===== src/rtl/lsu_pkg.sv =====
// Shared encodings for the load/store unit: access sizes, FSM states and
// the all-zero data word.
package lsu_pkg;

  typedef enum logic [1:0] {
    SIZE_BYTE = 2'b00,
    SIZE_HALF = 2'b01,
    SIZE_WORD = 2'b10,
    SIZE_ILL  = 2'b11
  } size_e;

  typedef enum logic [1:0] {
    ST_IDLE   = 2'b00,
    ST_ACCESS = 2'b01,
    ST_WRITE  = 2'b10,
    ST_RESP   = 2'b11
  } state_e;

  localparam logic [31:0] WORD_ZERO = 32'h0000_0000;

endpackage


===== src/rtl/lsu_if.sv =====
// Bus bundles around the load/store unit: core-side request/response
// handshake and the word-addressed data memory port.
interface lsu_core_if;
  logic        reqValid;
  logic        reqReady;
  logic        reqWrite;
  logic [1:0]  reqSize;
  logic        reqUnsigned;
  logic [31:0] reqAddress;
  logic [31:0] reqWriteData;
  logic        rspValid;
  logic        rspReady;
  logic [31:0] rspReadData;
  logic        rspError;

  modport master (
    output reqValid, reqWrite, reqSize, reqUnsigned, reqAddress, reqWriteData, rspReady,
    input  reqReady, rspValid, rspReadData, rspError
  );

  modport slave (
    input  reqValid, reqWrite, reqSize, reqUnsigned, reqAddress, reqWriteData, rspReady,
    output reqReady, rspValid, rspReadData, rspError
  );
endinterface

interface lsu_mem_if;
  logic [31:0] memAddress;
  logic        memWriteEnable;
  logic [31:0] memWriteData;
  logic [31:0] memReadData;

  modport master (
    output memAddress, memWriteEnable, memWriteData,
    input  memReadData
  );

  modport slave (
    input  memAddress, memWriteEnable, memWriteData,
    output memReadData
  );
endinterface


===== src/rtl/lsu_lane_align.sv =====
// Combinational lane logic: extracts and extends a byte/halfword from a memory
// word for loads, and merges store data into a word for read-modify-write.
module lsu_lane_align
  import lsu_pkg::*;
(
  input  logic [31:0] word_i,
  input  logic [1:0]  lane_i,
  input  size_e       size_i,
  input  logic        unsigned_i,
  input  logic [31:0] data_i,
  output logic [31:0] load_o,
  output logic [31:0] merge_o
);

  logic [7:0]  byte_sel;
  logic [15:0] half_sel;

  // NOTE: every output gets a default before the case so no latch is inferred.
  always_comb begin
    byte_sel = word_i[{lane_i, 3'b000} +: 8];
    half_sel = lane_i[1] ? word_i[31:16] : word_i[15:0];
    load_o   = word_i;
    merge_o  = data_i;
    case (size_i)
      SIZE_BYTE: begin
        load_o  = {{24{~unsigned_i & byte_sel[7]}}, byte_sel};
        merge_o = word_i;
        merge_o[{lane_i, 3'b000} +: 8] = data_i[7:0];
      end
      SIZE_HALF: begin
        load_o  = {{16{~unsigned_i & half_sel[15]}}, half_sel};
        merge_o = word_i;
        merge_o[{lane_i[1], 4'b0000} +: 16] = data_i[15:0];
      end
      default: ;
    endcase
  end

endmodule


===== src/rtl/load_store_unit.sv =====
// Load/store unit: turns byte-addressed byte/half/word requests into word
// accesses on the data memory, using read-modify-write for sub-word stores.
module load_store_unit
  import lsu_pkg::*;
#(
  parameter int unsigned MEM_DEPTH = 1000
) (
  input  logic       clk,
  input  logic       rst,
  lsu_core_if.slave  core,
  lsu_mem_if.master  mem
);

  state_e      state_q;
  logic        write_q;
  logic        unsigned_q;
  size_e       size_q;
  logic [29:0] index_q;
  logic [1:0]  lane_q;
  logic [31:0] wdata_q;
  logic [31:0] merge_q;
  logic [31:0] rsp_data_q;
  logic        rsp_valid_q;
  logic        rsp_error_q;

  logic        req_error_d;
  logic [31:0] load_data;
  logic [31:0] merge_data;

  always_comb begin
    case (size_e'(core.reqSize))
      SIZE_BYTE: req_error_d = 1'b0;
      SIZE_HALF: req_error_d = core.reqAddress[0];
      SIZE_WORD: req_error_d = |core.reqAddress[1:0];
      default:   req_error_d = 1'b1;
    endcase
    if ({2'b00, core.reqAddress[31:2]} >= MEM_DEPTH) req_error_d = 1'b1;
  end

  lsu_lane_align u_lane_align (
    .word_i     (mem.memReadData),
    .lane_i     (lane_q),
    .size_i     (size_q),
    .unsigned_i (unsigned_q),
    .data_i     (wdata_q),
    .load_o     (load_data),
    .merge_o    (merge_data)
  );

  assign core.reqReady    = (state_q == ST_IDLE);
  assign core.rspValid    = rsp_valid_q;
  assign core.rspReadData = rsp_data_q;
  assign core.rspError    = rsp_error_q;

  // Memory strobes decode straight from state, so an async reset kills a write at once.
  always_comb begin
    mem.memAddress     = WORD_ZERO;
    mem.memWriteEnable = 1'b0;
    mem.memWriteData   = WORD_ZERO;
    case (state_q)
      ST_ACCESS: begin
        mem.memAddress = {2'b00, index_q};
        if (write_q && size_q == SIZE_WORD) begin
          mem.memWriteEnable = 1'b1;
          mem.memWriteData   = wdata_q;
        end
      end
      ST_WRITE: begin
        mem.memAddress     = {2'b00, index_q};
        mem.memWriteEnable = 1'b1;
        mem.memWriteData   = merge_q;
      end
      default: ;
    endcase
  end

  // NOTE: sequential state uses non-blocking assignments only, under async reset.
  always_ff @(posedge clk or posedge rst) begin
    if (rst) begin
      state_q     <= ST_IDLE;
      write_q     <= 1'b0;
      unsigned_q  <= 1'b0;
      size_q      <= SIZE_BYTE;
      index_q     <= '0;
      lane_q      <= '0;
      wdata_q     <= WORD_ZERO;
      merge_q     <= WORD_ZERO;
      rsp_data_q  <= WORD_ZERO;
      rsp_valid_q <= 1'b0;
      rsp_error_q <= 1'b0;
    end else begin
      case (state_q)
        ST_IDLE: begin
          if (core.reqValid) begin
            write_q     <= core.reqWrite;
            unsigned_q  <= core.reqUnsigned;
            size_q      <= size_e'(core.reqSize);
            index_q     <= core.reqAddress[31:2];
            lane_q      <= core.reqAddress[1:0];
            wdata_q     <= core.reqWriteData;
            rsp_data_q  <= WORD_ZERO;
            rsp_error_q <= req_error_d;
            rsp_valid_q <= req_error_d;
            state_q     <= req_error_d ? ST_RESP : ST_ACCESS;
          end
        end
        ST_ACCESS: begin
          if (!write_q) begin
            rsp_data_q  <= load_data;
            rsp_valid_q <= 1'b1;
            state_q     <= ST_RESP;
          end else if (size_q == SIZE_WORD) begin
            rsp_valid_q <= 1'b1;
            state_q     <= ST_RESP;
          end else begin
            merge_q <= merge_data;
            state_q <= ST_WRITE;
          end
        end
        ST_WRITE: begin
          rsp_valid_q <= 1'b1;
          state_q     <= ST_RESP;
        end
        ST_RESP: begin
          if (core.rspReady) begin
            rsp_valid_q <= 1'b0;
            rsp_error_q <= 1'b0;
            rsp_data_q  <= WORD_ZERO;
            state_q     <= ST_IDLE;
          end
        end
        default: state_q <= ST_IDLE;
      endcase
    end
  end

endmodule

===== src/flat_wrapper.sv =====
// flat-port wrapper written by rule: the top's interface ports become plain ports
module load_store_unit_flat import lsu_pkg::*;
#(
  parameter int unsigned MEM_DEPTH = 1000
)
  (clk, rst, core_reqValid, core_reqWrite, core_reqSize, core_reqUnsigned, core_reqAddress, core_reqWriteData, core_rspReady, core_reqReady, core_rspValid, core_rspReadData, core_rspError, mem_memAddress, mem_memWriteEnable, mem_memWriteData, mem_memReadData);
  lsu_core_if core_i ();
  lsu_mem_if mem_i ();
  input  logic clk;
  input  logic rst;
  input wire logic [$bits(core_i.reqValid)-1:0] core_reqValid;
  input wire logic [$bits(core_i.reqWrite)-1:0] core_reqWrite;
  input wire logic [$bits(core_i.reqSize)-1:0] core_reqSize;
  input wire logic [$bits(core_i.reqUnsigned)-1:0] core_reqUnsigned;
  input wire logic [$bits(core_i.reqAddress)-1:0] core_reqAddress;
  input wire logic [$bits(core_i.reqWriteData)-1:0] core_reqWriteData;
  input wire logic [$bits(core_i.rspReady)-1:0] core_rspReady;
  output wire logic [$bits(core_i.reqReady)-1:0] core_reqReady;
  output wire logic [$bits(core_i.rspValid)-1:0] core_rspValid;
  output wire logic [$bits(core_i.rspReadData)-1:0] core_rspReadData;
  output wire logic [$bits(core_i.rspError)-1:0] core_rspError;
  output wire logic [$bits(mem_i.memAddress)-1:0] mem_memAddress;
  output wire logic [$bits(mem_i.memWriteEnable)-1:0] mem_memWriteEnable;
  output wire logic [$bits(mem_i.memWriteData)-1:0] mem_memWriteData;
  input wire logic [$bits(mem_i.memReadData)-1:0] mem_memReadData;
  assign core_i.reqValid = core_reqValid;
  assign core_i.reqWrite = core_reqWrite;
  assign core_i.reqSize = core_reqSize;
  assign core_i.reqUnsigned = core_reqUnsigned;
  assign core_i.reqAddress = core_reqAddress;
  assign core_i.reqWriteData = core_reqWriteData;
  assign core_i.rspReady = core_rspReady;
  assign core_reqReady = core_i.reqReady;
  assign core_rspValid = core_i.rspValid;
  assign core_rspReadData = core_i.rspReadData;
  assign core_rspError = core_i.rspError;
  assign mem_memAddress = mem_i.memAddress;
  assign mem_memWriteEnable = mem_i.memWriteEnable;
  assign mem_memWriteData = mem_i.memWriteData;
  assign mem_i.memReadData = mem_memReadData;
  load_store_unit #(.MEM_DEPTH(MEM_DEPTH)) u_core (.clk(clk), .rst(rst), .core(core_i), .mem(mem_i));
endmodule

===== config.mk =====
export PLATFORM = asap7
export DESIGN_NAME = load_store_unit_flat
export DESIGN_NICKNAME = d
export VERILOG_FILES = /design/src/rtl/lsu_pkg.sv /design/src/rtl/lsu_if.sv /design/src/rtl/lsu_lane_align.sv /design/src/rtl/load_store_unit.sv /design/src/flat_wrapper.sv
export SDC_FILE = /design/constraint.sdc
export NUM_CORES = 1
export LEC_CHECK = 0
export ABC_AREA = 1
export BUFFER_PORTS_ARGS = -buffer_cell BUFx2_ASAP7_75t_R
export CELL_PAD_IN_SITES_DETAIL_PLACEMENT = 1
export CELL_PAD_IN_SITES_GLOBAL_PLACEMENT = 1
export CORE_MARGIN = 1.2
export CORE_UTILIZATION = 44
export CORNER = BC
export DETAILED_ROUTE_END_ITERATION = 8
export PLACE_DENSITY_LB_ADDON = 0.1
export SYNTH_ARGS = -nofsm -noshare
export SYNTH_HDL_FRONTEND = slang
export SYNTH_HIERARCHICAL = 1
export SYNTH_MINIMUM_KEEP_SIZE = 0
export SYNTH_SLANG_ARGS = --single-unit

===== constraint.sdc =====
# times in ps, capacitances in fF
create_clock -name clk -period 300 [get_ports clk]
set_input_delay 15 -clock clk [delete_from_list [all_inputs] [get_ports clk]]
set_output_delay 15 -clock clk [all_outputs]
set_load 5 [all_outputs]

==> impl_metrics.env, run 1 <==
export IMPL_grt_pass1_vias=11562
export IMPL_p_switching_uw=2620
export IMPL_grt_pass1_wl_um=6740
export IMPL_critical_path_slowest_cell="DFFASRHQNx1"
export IMPL_grt_start_max_net_pins=60
export IMPL_cts_buffer_depth=2
export IMPL_finClkSkew_ps=4.25
export IMPL_cpPeakStageDelay_ps=67
export IMPL_yosysUniqueCellTypes=34
export IMPL_seqPwrFrac=0.225
export IMPL_cts_tree="done"
export IMPL_drcViolationCount=0
export IMPL_period_needed_ps=292
export IMPL_postSynthCellCount=1016
export IMPL_ys_warn_count=34
export IMPL_worstHoldPathType="primary input to asynchronous set/reset pin"
export IMPL_root_buffer="BUFx4"
export IMPL_cp_start_kind="register"
export IMPL_ant_nets=0
export IMPL_yosys_most_used_dff="DFFASRHQNx1"
export IMPL_synth_top_area_cell="DFFASRHQNx1"
export IMPL_p_leak_uw=0.0922
export IMPL_vias=12196
export IMPL_required_ps=285
export IMPL_wl_m4_um=525
export IMPL_die_x_um=19.6
export IMPL_clkLatencyLatePin_ps=63
export IMPL_die_area_um2=382
export IMPL_wl_per_cell_um=2.62
export IMPL_async_flop_share=1.00
export IMPL_endpoint_kind="output port"
export IMPL_cts_htree_levels=4
export IMPL_violations="hold timing"
export IMPL_period_share=0.974
export IMPL_seq_area_frac_synth=0.398
export IMPL_post_route_util=0.617
export IMPL_hold_violations=2
export IMPL_rsz0062_at_grt="false"
export IMPL_gp_routability_congestion=0.596
export IMPL_route_m3_wl_um=2290
export IMPL_synth_top_area_frac=0.398
export IMPL_avgViaCountPerCell=7.09
export IMPL_drtPass1Iterations=4
export IMPL_power_frac_comb=0.634
export IMPL_grt_overflow_total=0
export IMPL_syn_avg_cell_area_um2=0.127
export IMPL_m2_length_um=1520
export IMPL_drive_above_1_share=0.405
export IMPL_cts_resized=0
export IMPL_path_cells="NOR2x2 > INVx2 > AND2x2 > BUFx6f > NOR2x1 > BUFx2"
export IMPL_die_y_um=19.6
export IMPL_yosys_top_cells_area="DFFASRHQNx1 (40%), AND3x1 (9.3%), NAND2x1 (7.5%), AO21x1 (7.0%), INVx1 (4.7%)"
export IMPL_switching_share=0.486
export IMPL_drv_slew=0
export IMPL_crit_type="register to output port"
export IMPL_syn2layout_area_growth_pct=36.0
export IMPL_p_per_area_mw_per_mm2=30600
export IMPL_rows=62
export IMPL_syn_cell_area_um2=129
export IMPL_layout_nets=1688
export IMPL_clkSinkCount=136
export IMPL_antenna_cells=0
export IMPL_num_io_pins=204
export IMPL_cts_buffers=17
export IMPL_setup_violations=0
export IMPL_core_um2=286
export IMPL_status="complete, but fails checks"
export IMPL_p_int_uw=2770
export IMPL_grt_use_total=0.141
export IMPL_cp_max_fo=21
export IMPL_ys_ff_latch=136
export IMPL_initial_utilization=0.453
export IMPL_drtIter0Drc=314
export IMPL_fill_cells=2366
export IMPL_yosysMostFrequentCell="INVx1"
export IMPL_numPortBuffers=201
export IMPL_cp_arrival_ps=277
export IMPL_peakVddDrop_mv=9.04
export IMPL_tns_ps=0
export IMPL_synth_commonest_cells="INVx1 (140), AND3x1 (138), DFFASRHQNx1 (136)"
export IMPL_clockPowerShare=0.141
export IMPL_path_clk_slew_ps=15
export IMPL_holdWs_ps=-0.0469
export IMPL_routed_wl_um=4510
export IMPL_drv_cap=0
export IMPL_worst_pin_slew_ps=154
export IMPL_dp_hpwl_um=2800
export IMPL_fmax_ghz=3.42
export IMPL_max_slew_margin_rel=0.518
-- flip-flops by register name, summed over array words and instances, names as in the netlist --
name                     cells
u_core/merge_q              32
u_core/size_q                2
u_core/index_q              30
u_core/state_q               2
u_core/write_q               1
u_core/unsigned_q            1
u_core/core.rspError         1
u_core/lane_q                2
u_core/core.rspReadData     32
u_core/core.rspValid         1
u_core/wdata_q              32
-- critical path: cells and delay by family (launching register included) --
kind                   cells  cell delay (ps)
buffers and inverters      3               62
DFF                        1               67
and+or+nand+nor            3               71
-- per-stage QoR --
stage | setup slack [ps] | instances | total power (uW) | cell area [um2] | hold WS [ps]
floorplan | 31.4 | 1152 | 3920 | 135 | 19.9
global placement | 48.5 | 1426 | 4350 | 150 | 31.3
detailed placement | 45.3 | 1426 | 4370 | 150 | 31.5
CTS | 17.0 | 1721 | 5310 | 176 | 0.276
global route | 2.55 | 1721 | 5540 | 176 | 0.0715
finish | 7.92 | 1721 | 5390 | 176 | -0.0469
-- power groups by stage --
stage | Clock (uW) | Combinational, uW | Sequential (uW)
floorplan | 0 | 2720 | 1200
global placement | 0 | 3130 | 1210
detailed placement | 0 | 3150 | 1220
CTS | 751 | 3350 | 1200
global route | 775 | 3540 | 1230
finish | 758 | 3420 | 1210
-- cell type report --
| cell class | count | area, um2 | share of cell area |
|---|---|---|---|
| timing repair buffer | 492 | 36.7 | 0.208 |
| tie | 138 | 6.04 | 0.0343 |
| clock inverter | 14 | 3.72 | 0.0211 |
| clock buffer | 18 | 3.60 | 0.0204 |
| inverter | 151 | 6.91 | 0.0392 |
| tap | 124 | 3.62 | 0.0205 |
| multi-input combinational | 648 | 64.0 | 0.363 |
| sequential | 136 | 51.6 | 0.293 |
-- cell families (layout without fill, tap and decap cells) --
| logic type | Yosys count | after routing | share of synthesized area |
|---|---|---|---|
| AND/OR/NAND/NOR | 358 | 358 | 0.257 |
| AO/OA/AOI/OAI | 290 | 290 | 0.238 |
| buffers and inverters | 230 | 675 | 0.107 |
| flip-flops | 136 | 136 | 0.398 |
| other | 2 | 138 | 0.000676 |
-- placed cells by master, fill, tap and decap left out, drive strengths merged, types with 13 or more instances in the layout --
| cell type | count |
|---|---|
| OA21 | 43 |
| AND2 | 13 |
| AO32 | 32 |
| AND3 | 138 |
| TIEHI | 136 |
| DFFASRHQN | 136 |
| BUF | 510 |
| NAND2 | 128 |
| INV | 155 |
| OAI21 | 38 |
| AO21 | 134 |
| AOI22 | 32 |
| NOR2 | 64 |
-- final timing paths --
| kind | end | slack (ps) | start | depth (start not counted) |
|---|---|---|---|---|
| worst max-delay path | mem_memAddress[13] | 8 | u_core/state_q[0]$_DFFE_PP0P_ | 6 |
| worst min register to register | u_core/merge_q[16]$_DFFE_PP0P_ | 48 | u_core/merge_q[16]$_DFFE_PP0P_ | 2 |
| max in group asynchronous | u_core/state_q[0]$_DFFE_PP0P_ | 202 | rst | 5 |
| worst max register to register | u_core/core.rspReadData[16]$_DFFE_PP0P_ | 32 | u_core/state_q[0]$_DFFE_PP0P_ | 5 |
| worst min-delay path | u_core/core.rspReadData[24]$_DFFE_PP0P_ | -0.05 | rst | 4 |
| min in group clk | u_core/write_q$_DFFE_PP0P_ | 2 | core_reqWrite | 5 |
-- repair_timing --
action | 4_1_cts | 5_1_grt
setup buffers | 0 | 0
hold buffers | 263 | 0
hold endpoints to repair | 149 | 0
-- per-layer routing --
layer | vias up | share of wire | GRT usage
M2 | 6683 | 0.34 | 0.306
M1 | 4374 | - | -
M4 | 156 | 0.12 | 0.0408
M7 | - | 0 | 0
M5 | 0 | 0.038 | 0.0377
M3 | 983 | 0.51 | 0.299
M6 | 0 | 0 | 0
Note: power is estimated with default switching activity, not from simulation.
==> run 2, diff against run 1 <==
--- a/constraint.sdc
+++ b/constraint.sdc
@@ -4,2 +4,2 @@
 set_output_delay 15 -clock clk [all_outputs]
-set_load 5 [all_outputs]
+set_load 1 [all_outputs]
==> impl_metrics.env, run 2 (synthesized netlist as in run 1, its figures left out) <==
export IMPL_status="finished, final reports clean"
export IMPL_path_buf_inv=3
export IMPL_core_um2=286
export IMPL_vias=12050
export IMPL_period_needed_ps=289
export IMPL_p_per_area_mw_per_mm2=28600
export IMPL_tns_ps=0
export IMPL_grt_pass1_vias=11403
export IMPL_peakVddDrop_mv=7.80
export IMPL_r2r_slack_ps=32
export IMPL_cp_start_kind="register"
export IMPL_die_area_um2=382
export IMPL_period_share=0.962
export IMPL_drtIter0Drc=271
export IMPL_switching_share=0.440
export IMPL_crit_type="register to output port"
export IMPL_finClkSkew_ps=5.10
export IMPL_clkSinkCount=136
export IMPL_place_area_um2=149
export IMPL_finalPower_uw=4970
export IMPL_path_delay_family="buffers and inverters"
export IMPL_drive_above_1_share=0.404
export IMPL_hold_depth=5
export IMPL_path_clk_slew_ps=12
export IMPL_endpoint_kind="output port"
export IMPL_drtPass1Iterations=4
export IMPL_layout_commonest_cell="BUFx2"
export IMPL_drv_slew=0
export IMPL_grt_overflow_total=0
export IMPL_cp_num_cells=6
export IMPL_p_leak_uw=0.0918
export IMPL_die_y_um=19.6
export IMPL_cp_arrival_ps=274
export IMPL_required_ps=285
export IMPL_post_route_util=0.608
export IMPL_cts_buffer_depth=2
export IMPL_r2r_start="u_core/state_q[1]$_DFFE_PP0P_"
export IMPL_dp_cells=1423
export IMPL_cpPeakStageDelay_ps=62
export IMPL_most_common_layout_cells="BUFx2 (462), INVx1 (138), AND3x1 (137), DFFASRHQNx1 (136), TIEHIx1 (136)"
export IMPL_numPortBuffers=201
export IMPL_rsz0062_at_grt="false"
export IMPL_grt_pass1_wl_um=6460
export IMPL_layout_nets=1683
export IMPL_cp_max_fo=21
export IMPL_power_frac_comb=0.608
export IMPL_critical_path_slowest_cell="DFFASRHQNx1"
export IMPL_initial_utilization=0.453
export IMPL_max_slew_margin_rel=0.620
export IMPL_seqPwrFrac=0.244
export IMPL_grt_use_total=0.134
export IMPL_drv_cap=0
export IMPL_gp_routability_congestion=0.605
export IMPL_design_area_um2=174
export IMPL_num_io_pins=204
export IMPL_wl_per_cell_um=2.49
export IMPL_drcViolationCount=0
export IMPL_r2r_cells=7
export IMPL_rows=62
export IMPL_ant_nets=0
export IMPL_dp_hpwl_um=2800
export IMPL_worstHoldPathType="primary input to register"
export IMPL_grt_start_max_net_pins=54
export IMPL_cts_buffers=17
export IMPL_fmax_ghz=3.47
export IMPL_root_buffer="BUFx4"
export IMPL_clkLatencyLatePin_ps=64
export IMPL_cts_tree="done"
export IMPL_clockPowerShare=0.148
export IMPL_antenna_cells=0
export IMPL_syn2layout_area_growth_pct=34.1
export IMPL_cts_htree_levels=4
export IMPL_p_int_uw=2780
export IMPL_worst_pin_slew_ps=122
export IMPL_path_cells="BUFx3 > NAND2x1 > AND2x2 > BUFx6f > NOR2x1 > BUFx2"
export IMPL_hold_violations=0
export IMPL_die_x_um=19.6
export IMPL_fill_cells=2354
export IMPL_fin_cells=1715
export IMPL_cp_startpoint="u_core/state_q[0]$_DFFE_PP0P_"
export IMPL_avgViaCountPerCell=7.03
export IMPL_p_switching_uw=2190
export IMPL_routed_wl_um=4280
export IMPL_min_delay_start="mem_memReadData[15]"
export IMPL_setup_violations=0
run 2: area by class of cell:
type,instances,area (um2),share of cell area
Multi-Input combinational cell,648,64.0,0.369
Sequential cell,136,51.6,0.297
Timing Repair Buffer,487,36.3,0.209
Tie cell,138,6.04,0.0348
Clock inverter,8,0.714,0.00411
Tap cell,124,3.62,0.0208
Inverter,151,6.91,0.0398
Clock buffer,23,4.49,0.0259
run 2: path summary, 6_finish.rpt:
path,end
setup reg to reg,u_core/core.rspReadData[0]$_DFFE_PP0P_
hold / removal,u_core/merge_q[15]$_DFFE_PP0P_
hold reg to reg,u_core/merge_q[21]$_DFFE_PP0P_
min in group asynchronous,u_core/core.rspReadData[20]$_DFFE_PP0P_
setup / recovery,mem_memAddress[0]
max in group asynchronous,u_core/state_q[0]$_DFFE_PP0P_
run 2: per-layer routing:
layer / global-route usage / vias to the layer above / wire (um)
M1: - / 4363 / -
M2: 0.295 / 6630 / 1470
M5: 0.0333 / 0 / 151
M7: 0 / - / 0
M3: 0.281 / 917 / 2150
M4: 0.0443 / 140 / 508
M6: 0 / 0 / 0
run 2: worst min-delay path, cell delays in order:
cell and delay [ps]:
BUFx2 17, AOI22x1 10, NAND2x1 7, AND3x1 12, AO21x1 14
run 2: stage by stage:
stage / worst slack [ps] / hold slack (ps)
final: 11.4 / 2.15
after global routing: 0.740 / 0.362
after CTS: 3.73 / 0.158
after detailed placement: 33.2 / 31.5
after global placement: 35.8 / 31.4
after floorplan: 31.4 / 19.9
run 2: power by group through the flow:
stage / Clock [uW] / Combinational (uW) / Sequential (uW)
floorplan: 0 / 2390 / 1200
CTS: 736 / 2970 / 1210
finish: 736 / 3030 / 1210
global placement: 0 / 2780 / 1210
global route: 757 / 3160 / 1220
detailed placement: 0 / 2800 / 1220
run 2: repair_timing:
item / 4_1_cts / 5_1_grt
gates cloned: 0 / 0
resized for setup: 1 / 0
hold endpoints to repair: 143 / 1
endpoints found under the setup margin: 33 / 15
setup buffers: 0 / 1
pin swaps: 0 / 0
hold buffers: 259 / 1
==> run 3, diff against run 2 <==
Settings changed: CORE_MARGIN 1.2 to 1, GPL_ROUTABILITY_DRIVEN set to 0.
==> impl_metrics.env, run 3 (synthesized netlist as in run 1, its figures left out) <==
export IMPL_p_per_area_mw_per_mm2=28800
export IMPL_fmax_ghz=3.55
export IMPL_vias=11867
export IMPL_drtPass1Iterations=4
export IMPL_cp_arrival_ps=267
export IMPL_die_area_um2=367
export IMPL_antenna_cells=0
export IMPL_rows=63
export IMPL_root_buffer="BUFx4"
export IMPL_clkSinkCount=136
export IMPL_setup_violations=0
export IMPL_drv_cap=0
export IMPL_fin_ws_ps=18.0
export IMPL_max_slew_margin_rel=0.380
export IMPL_routed_wl_um=4220
export IMPL_cp_max_fo=22
export IMPL_endpoint_kind="output port"
export IMPL_cts_tree="done"
export IMPL_period_needed_ps=282
export IMPL_grt_pass1_wl_um=6380
export IMPL_cts_buffers=17
export IMPL_finalPower_uw=4970
export IMPL_path_cells="BUFx3 > NAND2x1 > AND2x2 > BUFx6f > NOR2x1 > BUFx2"
export IMPL_grt_pass1_vias=11293
export IMPL_num_io_pins=204
export IMPL_grt_overflow_total=0
export IMPL_clkLatencyLatePin_ps=64
export IMPL_rsz0062_at_grt="false"
export IMPL_crit_type="register to output port"
export IMPL_period_share=0.940
export IMPL_syn2layout_area_growth_pct=33.4
export IMPL_r2r_start="u_core/lane_q[1]$_DFFE_PP0P_"
export IMPL_status="finished, final reports clean"
export IMPL_drtIter0Drc=337
export IMPL_place_ws_ps=36.3
export IMPL_drv_slew=0
export IMPL_cpPeakStageDelay_ps=52
export IMPL_r2r_slack_ps=27
export IMPL_most_common_layout_cells="BUFx2 (444), INVx1 (138), AND3x1 (137), DFFASRHQNx1 (136), TIEHIx1 (136)"
export IMPL_worstHoldPathType="primary input to asynchronous set/reset pin"
export IMPL_grt_start_max_net_pins=58
export IMPL_cp_startpoint="u_core/state_q[0]$_DFFE_PP0P_"
export IMPL_cp_start_kind="register"
export IMPL_required_ps=285
export IMPL_drive_above_1_share=0.399
export IMPL_grt_use_total=0.140
export IMPL_core_um2=291
export IMPL_worst_pin_slew_ps=198
export IMPL_layout_commonest_cell="BUFx2"
export IMPL_tns_ps=0
export IMPL_dp_hpwl_um=2750
export IMPL_layout_nets=1670
export IMPL_cts_htree_levels=4
export IMPL_hold_violations=0
export IMPL_p_leak_uw=0.0913
export IMPL_die_x_um=19.2
export IMPL_r2r_cells=9
export IMPL_avgViaCountPerCell=6.96
export IMPL_die_y_um=19.2
export IMPL_peakVddDrop_mv=8.49
export IMPL_drcViolationCount=0
export IMPL_finClkSkew_ps=4.46
export IMPL_cts_buffer_depth=2
export IMPL_fill_cells=2373
export IMPL_path_clk_slew_ps=13
export IMPL_ant_nets=0
export IMPL_initial_utilization=0.445
export IMPL_wl_per_cell_um=2.48
export IMPL_numPortBuffers=201
export IMPL_critical_path_slowest_cell="DFFASRHQNx1"
[run 3: what timing repair did]
item / in CTS / in global routing
setup buffers: 1 / 3
gates cloned: 1 / 0
endpoints found under the hold margin: 146 / 1
gates resized for setup: 1 / 0
setup endpoints to repair: 52 / 19
hold buffers: 239 / 1
[run 3: layout make-up]
type | count | area (um2) | share of cell area
clock inverters | 8 | 0.729 | 0.00422
repair buffers | 473 | 35.3 | 0.204
well taps | 126 | 3.67 | 0.0213
multi-input cells | 648 | 64.0 | 0.371
flip-flops and latches | 136 | 51.6 | 0.299
inverters | 151 | 6.91 | 0.0400
clock buffers | 24 | 4.40 | 0.0255
repair inverters | 1 | 0.0583 | 0.000338
tie cells | 138 | 6.04 | 0.0350
[run 3: final timing paths]
check                                                           to
setup / recovery                                mem_memAddress[17]
hold / removal             u_core/core.rspReadData[19]$_DFFE_PP0P_
setup reg to reg            u_core/core.rspReadData[1]$_DFFE_PP0P_
hold reg to reg                     u_core/merge_q[20]$_DFFE_PP0P_
max in group asynchronous            u_core/index_q[9]$_DFFE_PP0P_
min in group clk                    u_core/index_q[15]$_DFFE_PP0P_
[run 3: critical path, delay by kind of cell (launching register included)]
family,cells,cell delay (ps)
buffers and inverters,3,74
DFF,1,52
and+or+nand+nor,3,68
[run 3: stage by stage]
stage	hold WS (ps)	instances	area, um2	utilization
after detailed placement	31.7	1428	150	0.514
after global placement	31.5	1428	150	0.514
final	1.63	1705	173	0.593
after CTS	0.0526	1701	172	0.592
after floorplan	19.9	1152	135	-
after global routing	0.220	1705	173	0.593
[run 3: power by group]
group / switching, uW / internal [uW] / total [uW]
clock: 300 / 419 / 718
combinational: 1740 / 1300 / 3040
sequential: 144 / 1060 / 1200
total: 2190 / 2780 / 4970
[run 3: per-layer routing]
metal | wire length (um) | part of all wire | GRT usage
M7 | 0 | 0 | 0
M6 | 0 | 0 | 0
M5 | 153 | 0.036 | 0.0383
M4 | 432 | 0.10 | 0.0361
M3 | 2170 | 0.51 | 0.301
M2 | 1460 | 0.35 | 0.309
